## src/rtl/product_accumulator_pkg.sv

```systemverilog
// product_accum_pkg: shared definitions for the product accumulator.
//   state_e - FSM encoding (ST_IDLE=0, ST_ACCUM=1, ST_DONE=2)
//   PROD_W  - default incoming product width (matches the 16x16 multiplier result)
//   ACC_W   - default accumulator / result width (must be >= PROD_W)
//   CNT_W   - default term counter width (max terms per run = 2**CNT_W-1)
package product_accum_pkg;

  localparam int unsigned PROD_W = 32;
  localparam int unsigned ACC_W  = 40;
  localparam int unsigned CNT_W  = 8;

  typedef enum logic [1:0] {
    ST_IDLE  = 2'd0,
    ST_ACCUM = 2'd1,
    ST_DONE  = 2'd2
  } state_e;

endpackage

```

## src/rtl/product_accumulator_if.sv

```systemverilog
// product_accumulator_if: run control, product input and result handshake of the accumulator.
//   start      - pulse to begin a run (only honoured in idle)
//   num_terms  - products to sum, sampled with start
//   in_valid / in_ready / product   - product stream from the multiplier
//   out_valid / out_ready / acc_out - final sum handshake
//   busy       - run in progress or result pending
//   overflow   - sticky carry out of the accumulator during this run
// Modports: master drives run control, products and out_ready; slave is the accumulator.
interface product_accumulator_if #(
  parameter int unsigned PROD_W = 32,
  parameter int unsigned ACC_W  = 40,
  parameter int unsigned CNT_W  = 8
);

  logic              start;
  logic [CNT_W-1:0]  num_terms;
  logic              in_valid;
  logic              in_ready;
  logic [PROD_W-1:0] product;
  logic              out_valid;
  logic              out_ready;
  logic [ACC_W-1:0]  acc_out;
  logic              busy;
  logic              overflow;

  modport master (
    output start, num_terms, in_valid, product, out_ready,
    input  in_ready, out_valid, acc_out, busy, overflow
  );

  modport slave (
    input  start, num_terms, in_valid, product, out_ready,
    output in_ready, out_valid, acc_out, busy, overflow
  );

endinterface

```

## src/rtl/product_accumulator_acc_sat_adder.sv

```systemverilog
// acc_sat_adder: combinational accumulate step, acc + zero-extended product.
//   i_acc     - current accumulator value (ACC_W)
//   i_product - unsigned product to add (PROD_W, PROD_W <= ACC_W)
//   o_sum     - next accumulator value (ACC_W)
//   o_carry   - carry out of bit ACC_W-1
// Build option SATURATE_ACC_EN: on carry the sum clamps to all ones; otherwise it wraps.
module acc_sat_adder #(
  parameter int unsigned PROD_W = 32,
  parameter int unsigned ACC_W  = 40
) (
  input  logic [ACC_W-1:0]  i_acc,
  input  logic [PROD_W-1:0] i_product,
  output logic [ACC_W-1:0]  o_sum,
  output logic              o_carry
);

  logic [ACC_W:0] w_sum_wide;

  always_comb begin
    w_sum_wide = {1'b0, i_acc} + {{(ACC_W + 1 - PROD_W){1'b0}}, i_product};
    o_carry    = w_sum_wide[ACC_W];
`ifdef SATURATE_ACC_EN
    // Once clamped, adding zero keeps all ones and anything else carries again.
    o_sum      = w_sum_wide[ACC_W] ? {ACC_W{1'b1}} : w_sum_wide[ACC_W-1:0];
`else
    o_sum      = w_sum_wide[ACC_W-1:0];
`endif
  end

endmodule

```

## src/rtl/product_accumulator.sv

```systemverilog
// product_accumulator: sums a programmed number of unsigned products and presents the total
// with a valid/ready handshake (accumulate half of a multiply-accumulate datapath).
//   clk    - rising-edge clock
//   rst_n  - asynchronous active-low reset; aborts any run without emitting a result
//   io_bus - product_accumulator_if.slave (start/num_terms, product stream, result handshake,
//            busy, sticky overflow)
// Build option SATURATE_ACC_EN: accumulator clamps to all ones on carry instead of wrapping.
module product_accumulator #(
  parameter int unsigned PROD_W = product_accum_pkg::PROD_W,
  parameter int unsigned ACC_W  = product_accum_pkg::ACC_W,
  parameter int unsigned CNT_W  = product_accum_pkg::CNT_W
) (
  input  logic                        clk,
  input  logic                        rst_n,
  product_accumulator_if.slave        io_bus
);

  import product_accum_pkg::*;

  state_e             r_state, w_state_next;
  logic [ACC_W-1:0]   r_acc, w_acc_next;
  logic [CNT_W-1:0]   r_count, w_count_next;
  logic               r_overflow, w_overflow_next;

  logic [ACC_W-1:0]   w_sum;
  logic               w_carry;
  logic               w_in_ready;

  acc_sat_adder #(
    .PROD_W (PROD_W),
    .ACC_W  (ACC_W)
  ) u_adder (
    .i_acc     (r_acc),
    .i_product (io_bus.product),
    .o_sum     (w_sum),
    .o_carry   (w_carry)
  );

  assign w_in_ready = (r_state == ST_ACCUM);

  always_ff @(posedge clk or negedge rst_n) begin
    if (!rst_n) begin
      r_state    <= ST_IDLE;
      r_acc      <= '0;
      r_count    <= '0;
      r_overflow <= 1'b0;
    end else begin
      r_state    <= w_state_next;
      r_acc      <= w_acc_next;
      r_count    <= w_count_next;
      r_overflow <= w_overflow_next;
    end
  end

  always_comb begin
    w_state_next    = r_state;
    w_acc_next      = r_acc;
    w_count_next    = r_count;
    w_overflow_next = r_overflow;
    unique case (r_state)
      ST_IDLE: begin
        if (io_bus.start) begin
          w_acc_next      = '0;
          w_overflow_next = 1'b0;
          if (io_bus.num_terms != '0) begin
            w_count_next = io_bus.num_terms;
            w_state_next = ST_ACCUM;
          end else begin
            // Empty sum: result of zero is ready immediately.
            w_state_next = ST_DONE;
          end
        end
      end
      ST_ACCUM: begin
        if (io_bus.in_valid && w_in_ready) begin
          w_acc_next      = w_sum;
          w_overflow_next = r_overflow | w_carry;
          w_count_next    = r_count - CNT_W'(1);
          if (r_count == CNT_W'(1)) begin
            w_state_next = ST_DONE;
          end
        end
      end
      ST_DONE: begin
        // Returning to idle forces one idle cycle before another start is seen.
        if (io_bus.out_ready) begin
          w_state_next = ST_IDLE;
        end
      end
      default: begin
        w_state_next = ST_IDLE;
      end
    endcase
  end

  assign io_bus.in_ready  = w_in_ready;
  assign io_bus.out_valid = (r_state == ST_DONE);
  assign io_bus.busy      = (r_state == ST_ACCUM) || (r_state == ST_DONE);
  assign io_bus.acc_out   = r_acc;
  assign io_bus.overflow  = r_overflow;

endmodule
```

## src/flat_wrapper.sv

```systemverilog
// flat-port wrapper written by rule: the top's interface ports become plain ports
module product_accumulator_flat import product_accum_pkg::*;
#(
  parameter int unsigned PROD_W = product_accum_pkg::PROD_W,
  parameter int unsigned ACC_W  = product_accum_pkg::ACC_W,
  parameter int unsigned CNT_W  = product_accum_pkg::CNT_W
)
  (clk, rst_n, io_bus_start, io_bus_num_terms, io_bus_in_valid, io_bus_product, io_bus_out_ready, io_bus_in_ready, io_bus_out_valid, io_bus_acc_out, io_bus_busy, io_bus_overflow);
  product_accumulator_if #(.PROD_W(PROD_W), .ACC_W(ACC_W), .CNT_W(CNT_W)) io_bus_i ();
  input  logic clk;
  input  logic rst_n;
  input wire logic [$bits(io_bus_i.start)-1:0] io_bus_start;
  input wire logic [$bits(io_bus_i.num_terms)-1:0] io_bus_num_terms;
  input wire logic [$bits(io_bus_i.in_valid)-1:0] io_bus_in_valid;
  input wire logic [$bits(io_bus_i.product)-1:0] io_bus_product;
  input wire logic [$bits(io_bus_i.out_ready)-1:0] io_bus_out_ready;
  output wire logic [$bits(io_bus_i.in_ready)-1:0] io_bus_in_ready;
  output wire logic [$bits(io_bus_i.out_valid)-1:0] io_bus_out_valid;
  output wire logic [$bits(io_bus_i.acc_out)-1:0] io_bus_acc_out;
  output wire logic [$bits(io_bus_i.busy)-1:0] io_bus_busy;
  output wire logic [$bits(io_bus_i.overflow)-1:0] io_bus_overflow;
  assign io_bus_i.start = io_bus_start;
  assign io_bus_i.num_terms = io_bus_num_terms;
  assign io_bus_i.in_valid = io_bus_in_valid;
  assign io_bus_i.product = io_bus_product;
  assign io_bus_i.out_ready = io_bus_out_ready;
  assign io_bus_in_ready = io_bus_i.in_ready;
  assign io_bus_out_valid = io_bus_i.out_valid;
  assign io_bus_acc_out = io_bus_i.acc_out;
  assign io_bus_busy = io_bus_i.busy;
  assign io_bus_overflow = io_bus_i.overflow;
  product_accumulator #(.PROD_W(PROD_W), .ACC_W(ACC_W), .CNT_W(CNT_W)) u_core (.clk(clk), .rst_n(rst_n), .io_bus(io_bus_i));
endmodule
```

## config.mk

```make
export PLATFORM = asap7
export DESIGN_NAME = product_accumulator_flat
export DESIGN_NICKNAME = d
export VERILOG_FILES = /design/src/rtl/product_accumulator_pkg.sv /design/src/rtl/product_accumulator_if.sv /design/src/rtl/product_accumulator_acc_sat_adder.sv /design/src/rtl/product_accumulator.sv /design/src/flat_wrapper.sv
export SDC_FILE = /design/constraint.sdc
export NUM_CORES = 1
export LEC_CHECK = 0
export BUFFER_PORTS_ARGS = -buffer_cell BUFx2_ASAP7_75t_R
export CAP_MARGIN = 30
export CELL_PAD_IN_SITES_DETAIL_PLACEMENT = 0
export CELL_PAD_IN_SITES_GLOBAL_PLACEMENT = 1
export CORE_ASPECT_RATIO = 1.4
export CORE_MARGIN = 1
export CORE_UTILIZATION = 50
export CORNER = BC
export DETAILED_ROUTE_END_ITERATION = 10
export GPL_ROUTABILITY_DRIVEN = 0
export PLACE_DENSITY = 0.94
export SLEW_MARGIN = 20
export SYNTH_ARGS = -nofsm -noshare
export SYNTH_HDL_FRONTEND = slang
export SYNTH_HIERARCHICAL = 1
export SYNTH_MINIMUM_KEEP_SIZE = 0
export SYNTH_SLANG_ARGS = --single-unit
```

## constraint.sdc

```tcl
# times in ps, capacitances in fF
create_clock -name clk -period 800 [get_ports clk]
set_clock_uncertainty 20 [all_clocks]
set_input_delay 120 -clock clk [delete_from_list [all_inputs] [get_ports clk]]
set_output_delay 120 -clock clk [all_outputs]
set_load 2 [all_outputs]
```

==> results of run 1 <==
==> worst max-delay path by stage <==
stage / start / end / slack (ps) / depth (start not counted)
2_1_floorplan: io_bus_product[0] / u_core/io_bus.overflow / 426 / 12
3_3_place_gp: io_bus_product[0] / u_core/io_bus.overflow / 403 / 13
3_5_place_dp: io_bus_product[0] / u_core/io_bus.overflow / 400 / 13
4_1_cts: u_core/r_state[0] / io_bus_busy / 377 / 5
5_1_grt: u_core/r_state[0] / io_bus_busy / 367 / 5
6_report: u_core/r_state[0] / io_bus_busy / 379 / 5
==> registers in the layout, summed over array words and instances (netlist names) <==
name,cells
u_core/io_bus.acc_out,40
u_core/io_bus.overflow,1
u_core/r_count,8
u_core/r_state,2
==> cell type report <==
cell class	instances	area (µm²)	area share (%)
Clock inverter	1	0.1021	0.1204
Inverter	60	2.654	3.131
Timing Repair Buffer	88	6.415	7.571
Tap cell	106	3.091	3.648
Sequential cell	51	19.33	22.81
Tie cell	51	2.231	2.632
Multi-Input combinational cell	432	50.17	59.21
Clock buffer	6	0.7436	0.8775
==> synth_stat cells (2+ instances only) <==
cell type	number
AND2x2	55
AND3x1	32
AND4x1	19
AND5x1	2
AO21x1	48
AO21x2	3
AO221x1	12
AO22x1	4
AO22x2	2
AO31x2	3
AO32x1	48
AOI211x1	4
AOI21x1	11
AOI22x1	3
BUFx2	13
BUFx3	2
BUFx6f	6
DFFASRHQNx1	51
INVx1	59
MAJx2	27
NAND2x1	11
NAND2x2	2
NAND3x1	2
NOR2x1	8
NOR3x1	3
OA211x2	10
OA21x2	6
OA22x2	2
OA31x2	2
OAI21x1	5
OAI22x1	4
OR2x2	14
OR3x1	11
OR3x2	2
OR4x1	4
XNOR2x1	2
XNOR2x2	11
XOR2x2	53
==> logic make-up (layout without fill, tap and decap cells) <==
kind of cell    count (synthesis)  in the layout
other cells                     1             51
simple gates                  167            167
buf+inv                        81            155
flops                          51             51
fa+ha+maj                      28             28
compound gates                171            171
xor+xnor                       66             66
==> report_power, final <==
| part | switching, W | internal [W] |
|---|---|---|
| Combinational | 0.000304 | 0.000305 |
| Sequential | 0.0000260 | 0.000134 |
| Clock | 0.0000346 | 0.0000247 |
| Total | 0.000364 | 0.000464 |
==> cell usage in the layout, fill, tap and decap left out, types with 11 or more instances in the layout <==
cell type,n
BUFx2,88
INVx1,59
AND2x2,55
XOR2x2,53
DFFASRHQNx1,51
TIEHIx1,51
AO21x1,48
AO32x1,48
AND3x1,32
MAJx2,27
AND4x1,19
OR2x2,14
AO221x1,12
AOI21x1,11
NAND2x1,11
OR3x1,11
XNOR2x2,11
==> metal layers <==
| metal | track usage, % | wire (µm) |
|---|---|---|
| M7 | 0 | 0 |
| M4 | 1.993 | 119 |
| M5 | 2.387 | 59 |
| M3 | 23.93 | 927 |
| M6 | 0 | 0 |
| M2 | 19.47 | 560 |
==> per-stage QoR <==
| stage | instances | hold WS, ps | cell area, µm² | worst slack, ps |
|---|---|---|---|---|
| floorplan | 615 | 20.80 | 76.38 | 425.9 |
| global placement | 788 | 22.36 | 83.89 | 403.0 |
| detailed placement | 788 | 24.05 | 83.89 | 400.1 |
| CTS | 795 | 24.45 | 84.74 | 377.0 |
| global route | 795 | 26.46 | 84.74 | 366.8 |
| finish | 795 | 24.74 | 84.74 | 378.6 |
==> impl_results.md, run 1 <==
* Number of synthesized register bits at 51
* Crit path cell chain: INVx1 > NAND2x2 > INVx3 > OR2x2 > BUFx2
* Largest family of logic cells by synthesized area: compound AO/OA/AOI/OAI gates
* Xor/xnor share of the synthesized area at 14.31%
* Root Buffer: BUFx4
* Reg2reg path depth at 13
* CP top delay family: buffers and inverters
* Worst Path Required at 660 ps
* DRC at 0
* Post-CTS Resized at 0
* Global route overflow at 0
* Worst slew pin tran at 187.3 ps
* Leak at 50.15 nW
* Post-synth ARST share at 100.0%
* Yosys warning total at 34
* Register area share after synthesis at 26.06%
* Post-CTS Hold Fix Bufs at 0
* Status: completed
* Clk sink count at 51
* Final net count at 735
* Fillers at 859
* Worst-skew pair later-pin latency at 46 ps
* Avg WL per Cell at 2.097 µm
* CTS tree: done
* Port buffer count at 88
* Kind of critical path: reg -> out
* Worst path bufs/invs at 3
* Cells after Synth at 565
* Min-delay worst type: reg -> reg
* CTS H-tree depth at 2
* CTS Buf Count at 5
* Highest-delay cell along the critical path: DFFASRHQNx1
* Compound-gate portion of the synthesized area at 27.24%
* Worst hold path depth at 1
* Reg2Reg Setup Slack at 473 ps
* GRT Total Usage at 9.990%
* RSZ-0062 raised after global routing: false
* Hold Vio Cnt, Final at 0
* Final wirelength at 1667 µm
* Detailed placement HPWL at 1256 µm
* CP arrival at 281 ps
* Starting Density at 50.54%
* Number of global-route vias before repair at 5701
* Rel. slew slack at 41.46%
* Setup TNS at 0 ps
* Core Box Area at 146.8 µm²
* Die W at 12.30 µm
* Clk slew on worst S/H paths at 23 ps
* Peak supply drop at 2.532 mV
* Power density over cell area at 9771 nW/µm²
* Vias at 6027
* Unique masters post-synth at 47
* Worst setup EP type: output pin
* Final ANT Viol Nets at 0
* Post-synth top area cell: DFFASRHQNx1
* Crit path time final at 421.4 ps
* Die area at 201.8 µm²
* First-pass GRT wire length at 2665 µm
* Synth top area cells: DFFASRHQNx1 (26%), XOR2x2 (11%), AO32x1 (7.5%)
* Largest net degree at the start of global routing at 52
* Worst reg2reg endpoint: u_core/io_bus.overflow
* Max FO, Critical Path at 44
* Highest Clock Rate at 2373 MHz
* P&R area growth vs syn at 14.21%
* Simple-gate area share of the yosys netlist at 21.03%
* CTS max path bufs at 2
* Detailed Routing Iterations Pass 1 at 4
* Synth Flop Type: DFFASRHQNx1
* Tcrit/Tclk final at 52.67%
* Post-CTS setup buffers at 0
* Setup violators final at 0
* Max-slew violation count at 0
* Num ports at 89
* Vias per inst at 7.581
* R2r startpoint: u_core/io_bus.acc_out[0]
* Cell Area, Synth at 74.20 µm²
* Share of Yosys cell area claimed by the top area cell type at 26.06%
* Rows at 53
* Die height at 16.41 µm
* WHS Endpoint: u_core/r_count[7]
* Final core utilization at 57.72%
* Total inserted antenna cells at 0
* Share of cells above drive strength 1 at 42.38%
* Power after layout at 0.0008280 W
* Hold path startpoint: u_core/r_count[7]
* Fraction of the mapped netlist area in adder cells at 5.050%
* Slowest Stage Delay on Critical Path at 73 ps
* DR iter-0 viols at 146
* Syn Area/Cell at 0.1313 µm²
* CP Launch Type: flip-flop
* Max cap viols at 0
(Power assumes the default switching activity.)
==> run 2: changes to the inputs <==
--- a/config.mk
+++ b/config.mk
@@ -5,17 +5,18 @@
 export SDC_FILE = /design/constraint.sdc
 export NUM_CORES = 1
 export LEC_CHECK = 0
+export ABC_AREA = 1
 export BUFFER_PORTS_ARGS = -buffer_cell BUFx2_ASAP7_75t_R
 export CAP_MARGIN = 30
 export CELL_PAD_IN_SITES_DETAIL_PLACEMENT = 0
 export CELL_PAD_IN_SITES_GLOBAL_PLACEMENT = 1
 export CORE_ASPECT_RATIO = 1.4
 export CORE_MARGIN = 1
-export CORE_UTILIZATION = 50
+export CORE_UTILIZATION = 42
 export CORNER = BC
 export DETAILED_ROUTE_END_ITERATION = 10
 export GPL_ROUTABILITY_DRIVEN = 0
-export PLACE_DENSITY = 0.94
+export PLACE_DENSITY = 0.85
 export SLEW_MARGIN = 20
 export SYNTH_ARGS = -nofsm -noshare
 export SYNTH_HDL_FRONTEND = slang
==> constraint.sdc (replaced) <==
# times in ps, capacitances in fF
create_clock -name clk -period 340 [get_ports clk]
set_clock_uncertainty 20 [all_clocks]
set_input_delay 51 -clock clk [delete_from_list [all_inputs] [get_ports clk]]
set_output_delay 51 -clock clk [all_outputs]
set_load 2 [all_outputs]
==> run 2 against run 1 <==
Synthesized area up 21%. Worst setup slack worse by 340 ps. Synthesized cell count up 35%. Hold slack worse by 22 ps. Critical path depth down 1. Sequential cell count unchanged. Total power rose to 2.9 times the previous value. Combinational power rose to 3.1 times the previous value. Critical path type unchanged. Largest power group unchanged. Highest routed layer unchanged.
==> impl_results.md, run 2 <==
* Crit path cell chain: NAND2x2 > INVx1 > OR2x2 > BUFx2
* Port buffer count at 88 (unchanged)
* Final hold slack at 2.884 ps (-21.86 ps)
* Post-CTS Hold Fix Bufs at 0 (unchanged)
* Area after DPL at 101.6 µm² (+21%)
* Yosys warning total at 34 (unchanged)
* Max FO, Critical Path at 14 (-68%)
* CTS max path bufs at 2 (unchanged)
* CP arrival at 228 ps (-53 ps)
* Peak supply drop at 5.234 mV (+110%)
* CTS tree: done
* Worst setup EP type: output pin
* Status: completed
* Largest net degree at the start of global routing at 52 (unchanged)
* Cell Area, Synth at 89.80 µm² (+21%)
* Cells after Synth at 764 (+35%)
* Sequential Power Share at 16.1% (-3.2 points)
* Net switching power at 0.001246 W (+240%)
* Rows at 63 (+19%)
* Worst-skew pair later-pin latency at 48 ps (about the same)
* Final net count at 948 (+29%)
* Worst Path Required at 269 ps (-391 ps)
* Routed wl M3 at 1087 µm (+17%)
* Vias at 6500 (+7.8%)
* Hold Vio Cnt, Final at 0 (unchanged)
* Number of synthesized register bits at 51 (unchanged)
* Final Cell Area at 102.5 µm² (+21%)
* P&R area growth vs syn at 14.16% (about the same)
* Clk slew on worst S/H paths at 23 ps (about the same)
* RSZ-0062 raised after global routing: false
* Proportion of power drawn by combinational gates at 77.8% (+4.3 points)
* Max-slew violation count at 0 (unchanged)
* Die height at 19.30 µm (+18%)
* Number of flip-flops in the largest register at 40 (unchanged)
* Post-synth top area cell: DFFASRHQNx1
* Rel. slew slack at 39.68% (-1.8 points)
* Clk sink count at 51 (unchanged)
* Setup TNS at 0 ps (unchanged)
* Top-count cell post-synth: INVx1
* Fillers at 1239 (+44%)
* Final ANT Viol Nets at 0 (unchanged)
* Switching fraction of total power at 51.31% (+7.3 points)
* Share of cells above drive strength 1 at 27.69% (-15 points)
* Leading cell type in the layout, fill and taps excluded: INVx1
* Synth Flop Type: DFFASRHQNx1
* CTS Buf Count at 5 (unchanged)
* Global route overflow at 0 (unchanged)
* Syn Area/Cell at 0.1175 µm² (-10%)
* WL M2 at 671 µm (+20%)
* Die area at 277.1 µm² (+37%)
* Multi-input gate area at 63.44 µm² (+26%)
* Post-CTS setup buffers at 0 (unchanged)
* Total inserted antenna cells at 0 (unchanged)
* Crit path time final at 299.1 ps
* Tcrit/Tclk final at 87.98%
* Number of global-route vias before repair at 6356 (+11%)
* Setup violators final at 0 (unchanged)
* Power density over cell area at 23700 nW/µm² (+140%)
* Die W at 14.36 µm (+17%)
* DRC at 0 (unchanged)
* Post-synth ARST share at 100.0% (unchanged)
* Core Box Area at 209.4 µm² (+43%)
* Starting Density at 42.88% (-7.7 points)
* Min-delay worst type: in -> reg
* Num ports at 89 (unchanged)
* Highest Clock Rate at 3343 MHz
* Root Buffer: BUFx4
* Register area share after synthesis at 21.53% (-4.5 points)
* Detailed Routing Iterations Pass 1 at 3 (-1)
* Most frequent cells in the layout: INVx1 (123), NAND2x1 (105), BUFx2 (88)
* GRT Total Usage at 8.812% (-1.2 points)
* CTS H-tree depth at 2 (unchanged)
* Avg WL per Cell at 1.883 µm (-10%)
* Vias per inst at 6.317 (-17%)
* First-pass GRT wire length at 3093 µm (+16%)
* CP Launch Type: flip-flop
* Synth top area cells: DFFASRHQNx1 (22%), NAND2x1 (10%), OAI21x1 (10%)
* Unique masters post-synth at 30 (-36%)
* Slowest Stage Delay on Critical Path at 62 ps (-12 ps)
* Max cap viols at 0 (unchanged)
* Power Internal at 0.001183 W (+160%)
* Highest-delay cell along the critical path: DFFASRHQNx1
* Worst slew pin tran at 193.0 ps (+5.696 ps)
* Share of total power in the clock network at 6.1% (-1.1 points)
* Detailed placement HPWL at 1594 µm (+27%)
* Share of Yosys cell area claimed by the top area cell type at 21.53% (-4.5 points)
* Kind of critical path: reg -> out
* M4 routed WL at 111 µm (-6.7%)
* Synth cell count leaders: INVx1 (123), NAND2x1 (105), NOR2x1 (87), OAI21x1 (77), DFFASRHQNx1 (51)
* Final wirelength at 1938 µm (+16%)
* Leak at 57.93 nW (+16%)
* Seq. cell area at 19.33 µm² (unchanged)
* Post-CTS Resized at 0 (unchanged)
* DR iter-0 viols at 46 (-68%)
[run 2: cell count changes after synthesis, sizes merged, moves of 13 or more]
cell   delta
OR3      -13
AO21     -17
MAJ      -27
AND2     -29
INV      +79
AND3     -22
AO32     -48
AO221    -13
AND4     -16
AOI21    +39
NOR2     +86
AO22     +34
NAND2   +110
OAI21    +72
[run 2: power by group through the flow]
stage | registers (W) | logic (W) | clock network (W)
floorplan | 0.000393 | 0.00164 | 0
global placement | 0.000398 | 0.00189 | 0
detailed placement | 0.000398 | 0.00190 | 0
CTS | 0.000391 | 0.00190 | 0.000150
global route | 0.000397 | 0.00197 | 0.000158
finish | 0.000391 | 0.00189 | 0.000148
[run 2: metrics by stage]
stage	std cells	setup WS (ps)	util, %	total power, W
after detailed placement	1021	50.14	48.51	0.002294
after floorplan	814	72.04	-	0.002038
after global routing	1029	31.31	48.95	0.002529
after CTS	1029	39.47	48.95	0.002443
final	1029	40.88	48.95	0.002429
after global placement	1021	51.47	48.51	0.002288
[run 2: cell type report]
| cell class | count | share of cell area (%) |
|---|---|---|
| well taps | 126 | 3.584 |
| inverters | 139 | 6.173 |
| multi-input cells | 564 | 61.88 |
| flip-flops and latches | 51 | 18.86 |
| clock inverters | 2 | 0.1707 |
| tie cells | 51 | 2.176 |
| repair buffers | 90 | 6.429 |
| clock buffers | 6 | 0.7254 |
[run 2: layer usage]
metal	track usage (%)	vias to the layer above	share of wire (%)
M1	-	2644	-
M6	0	0	0
M5	2.490	0	3.5
M4	1.883	65	5.7
M3	20.68	231	56
M2	17.25	3560	35
M7	0	-	0
[run 2: cells by family after synthesis]
logic type                 count (synthesis)  synth area share (%)
AOI/OAI and AO/OA                        216                 27.49
other                                      1               0.04871
adders and majority gates                  1                0.2273
buffers and inverters                    148                 7.777
DFF                                       51                 21.53
and+or+nand+nor                          273                 29.62
xor gates and xnor gates                  74                 13.31
[run 2: final timing paths]
check | startpoint | to | slack (ps) | cells after the start
max | u_core/r_state[1] | io_bus_busy | 41 | 4
min | io_bus_in_valid | u_core/r_state[0] | 3 | 4
max reg2reg | u_core/io_bus.acc_out[0] | u_core/io_bus.acc_out[32] | 60 | 12
min reg2reg | u_core/r_count[6] | u_core/r_count[6] | 22 | 1
max in group asynchronous | rst_n | u_core/io_bus.acc_out[20] | 243 | 1
min in group asynchronous | rst_n | u_core/io_bus.acc_out[6] | 18 | 1
[run 2: worst max-delay path: cells and delay by family, from the launching register on]
kind,cells,cell delay (ps)
flops,1,62
buf+inv,2,51
simple gates,2,66
==> run 3: changes to the inputs <==
--- a/config.mk
+++ b/config.mk
@@ -5,7 +5,6 @@
 export SDC_FILE = /design/constraint.sdc
 export NUM_CORES = 1
 export LEC_CHECK = 0
-export ABC_AREA = 1
 export BUFFER_PORTS_ARGS = -buffer_cell BUFx2_ASAP7_75t_R
 export CAP_MARGIN = 30
 export CELL_PAD_IN_SITES_DETAIL_PLACEMENT = 0
@@ -16,7 +15,7 @@
 export CORNER = BC
 export DETAILED_ROUTE_END_ITERATION = 10
 export GPL_ROUTABILITY_DRIVEN = 0
-export PLACE_DENSITY = 0.85
+export PLACE_DENSITY_LB_ADDON = 0.1
 export SLEW_MARGIN = 20
 export SYNTH_ARGS = -nofsm -noshare
 export SYNTH_HDL_FRONTEND = slang
==> run 3 against run 2 <==
Via count fell by 6.7%. Sequential cell count did not move. Die area fell by 15%. Total power fell by 19%. Combinational power fell by 22%. Count of clock-buffer cells in the layout fell by 1. Cell area fell by 16%. Maximum frequency fell by 7.3%. Largest power group unchanged. Core utilization rose by 1.0 points. Global-route usage rose by 0.30 points. Final cell count fell by 21%.
==> impl_results.md, run 3 (synthesized netlist as in run 1, its figures left out) <==
* Clk sink count at 51 (unchanged)
* CTS tree: done
* Crit path time final at 322.7 ps (+23.55 ps)
* Die W at 13.23 µm (-7.8%)
* Placed insts at 805 (-21%)
* Worst slew pin tran at 196.1 ps (+3.096 ps)
* Final core utilization at 49.96% (+1.0 points)
* Reg2reg path depth at 13 (+1)
* Share of cells above drive strength 1 at 43.53% (+16 points)
* CP Launch Type: flip-flop
* Rows at 57 (-9.5%)
* Highest Clock Rate at 3099 MHz (-7.3%)
* Leading cell type in the layout, fill and taps excluded: BUFx2
* Post-CTS setup buffers at 0 (unchanged)
* Proportion of power drawn by combinational gates at 75.2% (-2.6 points)
* Vias at 6065 (-6.7%)
* Max-slew violation count at 0 (unchanged)
* Min-delay worst type: in -> reg
* Power density over cell area at 22760 nW/µm² (-4.0%)
* Detailed Routing Iterations Pass 1 at 4 (+1)
* Number of global-route vias before repair at 5744 (-9.6%)
* WHS Endpoint: u_core/r_count[3]
* Clk slew on worst S/H paths at 23 ps (about the same)
* Rel. slew slack at 38.71% (-0.97 points)
* Final Non-Filler Cells at 817 (-21%)
* Most frequent cells in the layout: BUFx2 (93), INVx1 (59), AND2x2 (55)
* Kind of critical path: reg -> reg
* Tcrit/Tclk final at 94.90% (+6.9 points)
* Worst setup EP type: flip-flop
* Worst-skew pair later-pin latency at 46 ps (-2 ps)
* Global route overflow at 0 (unchanged)
* CTS H-tree depth at 2 (unchanged)
* Number of flip-flops in the largest register at 40 (unchanged)
* Sequential Power Share at 18.5% (+2.4 points)
* Num ports at 89 (unchanged)
* Core Box Area at 172.0 µm² (-18%)
* Starting Density at 43.13% (+0.25 points)
* DRC at 0 (unchanged)
* Post-CTS Hold Fix Bufs at 5 (+5)
* Die area at 234.6 µm² (-15%)
* Status: completed
* CTS Buf Count at 5 (unchanged)
* Switching fraction of total power at 44.26% (-7.0 points)
* P&R area growth vs syn at 15.84%
* Worst Path Required at 354 ps (+85 ps)
* Post-CTS Resized at 0 (unchanged)
* GRT Total Usage at 9.112% (+0.30 points)
* Largest net degree at the start of global routing at 52 (unchanged)
* Net switching power at 0.0008659 W (-31%)
* Final wirelength at 1788 µm (-7.7%)
* Die height at 17.73 µm (-8.2%)
* First-pass GRT wire length at 2821 µm (-8.8%)
* Max cap viols at 0 (unchanged)
* Vias per inst at 7.424 (+18%)
* Final net count at 749 (-21%)
* Share of total power in the clock network at 6.3% (+0.2 points)
* Reg2Reg Setup Slack at 17 ps (-42 ps)
* Fillers at 1013 (-18%)
* Avg WL per Cell at 2.188 µm (+16%)
* Leak at 50.85 nW (-12%)
* DR iter-0 viols at 211 (+360%)
* Final ANT Viol Nets at 0 (unchanged)
* Worst reg2reg endpoint: u_core/io_bus.overflow
* Setup TNS at 0 ps (unchanged)
* Hold path startpoint: io_bus_num_terms[3]
* CP arrival at 337 ps (+109 ps)
* Total inserted antenna cells at 0 (unchanged)
* Worst hold path depth at 4 (unchanged)
* Max FO, Critical Path at 5 (-9)
* Power Internal at 0.001090 W (-7.8%)
* Hold Vio Cnt, Final at 0 (unchanged)
* Peak supply drop at 6.432 mV (+23%)
* Detailed placement HPWL at 1349 µm (-15%)
* Root Buffer: BUFx4
* R2r startpoint: u_core/io_bus.acc_out[0]
* Setup violators final at 0 (unchanged)
* RSZ-0062 raised after global routing: false
* Port buffer count at 88 (unchanged)
* CTS max path bufs at 2 (unchanged)
[run 3: critical path, stage by stage, from the launching register on]
cell and delay (ps):
DFFASRHQNx1 42, INVx1 16, AND2x2 20, FAx1 13, INVx1 13, AO221x1 26, AO211x2 27, AO21x2 20
AO31x2 18, AO21x1 17, AO21x1 21, AND4x1 24, AND3x1 18, OA22x2 17
[run 3: per-layer routing]
metal	track usage, %	routed length [µm]	up-vias
M7	0	0	-
M6	0	0	0
M5	2.326	53	0
M4	1.905	110	54
M3	21.19	998	272
M2	18.35	625	3443
M1	-	-	2296
[run 3: power groups by stage]
stage          clock network (W)  registers [W]  logic (W)
4_1_cts                 0.000124       0.000362    0.00148
3_3_place_gp                   0       0.000368    0.00147
6_report                0.000123       0.000362    0.00147
2_1_floorplan                  0       0.000361    0.00128
5_1_grt                 0.000130       0.000367    0.00153
3_5_place_dp                   0       0.000369    0.00147
[run 3: through the flow]
stage	hold slack, ps	worst slack (ps)	area, µm²	total power [W]
floorplan	14.10	26.03	76.38	0.001641
global placement	22.65	16.37	84.91	0.001834
detailed placement	22.23	12.35	84.91	0.001840
CTS	7.520	18.36	85.95	0.001963
global route	7.527	8.354	85.95	0.002030
finish	9.891	17.33	85.95	0.001956
[run 3: final cells by class]
class | count | area, µm² | area share, %
Tap cell | 114 | 3.324 | 3.868
Multi-Input combinational cell | 432 | 50.17 | 58.37
Timing Repair Buffer | 102 | 7.567 | 8.804
Clock buffer | 5 | 0.5103 | 0.5937
Sequential cell | 51 | 19.33 | 22.49
Tie cell | 51 | 2.231 | 2.595
Clock inverter | 2 | 0.1604 | 0.1866
Inverter | 60 | 2.654 | 3.087
[run 3: worst max-delay path by stage]
stage                                         from  depth (start not counted)                      to
after CTS                 u_core/io_bus.acc_out[0]                         13  u_core/io_bus.overflow
after global placement           io_bus_product[0]                         13  u_core/io_bus.overflow
after global routing      u_core/io_bus.acc_out[0]                         13  u_core/io_bus.overflow
final                     u_core/io_bus.acc_out[0]                         13  u_core/io_bus.overflow
after detailed placement         io_bus_product[0]                         13  u_core/io_bus.overflow
after floorplan           u_core/io_bus.acc_out[0]                         13  u_core/io_bus.overflow
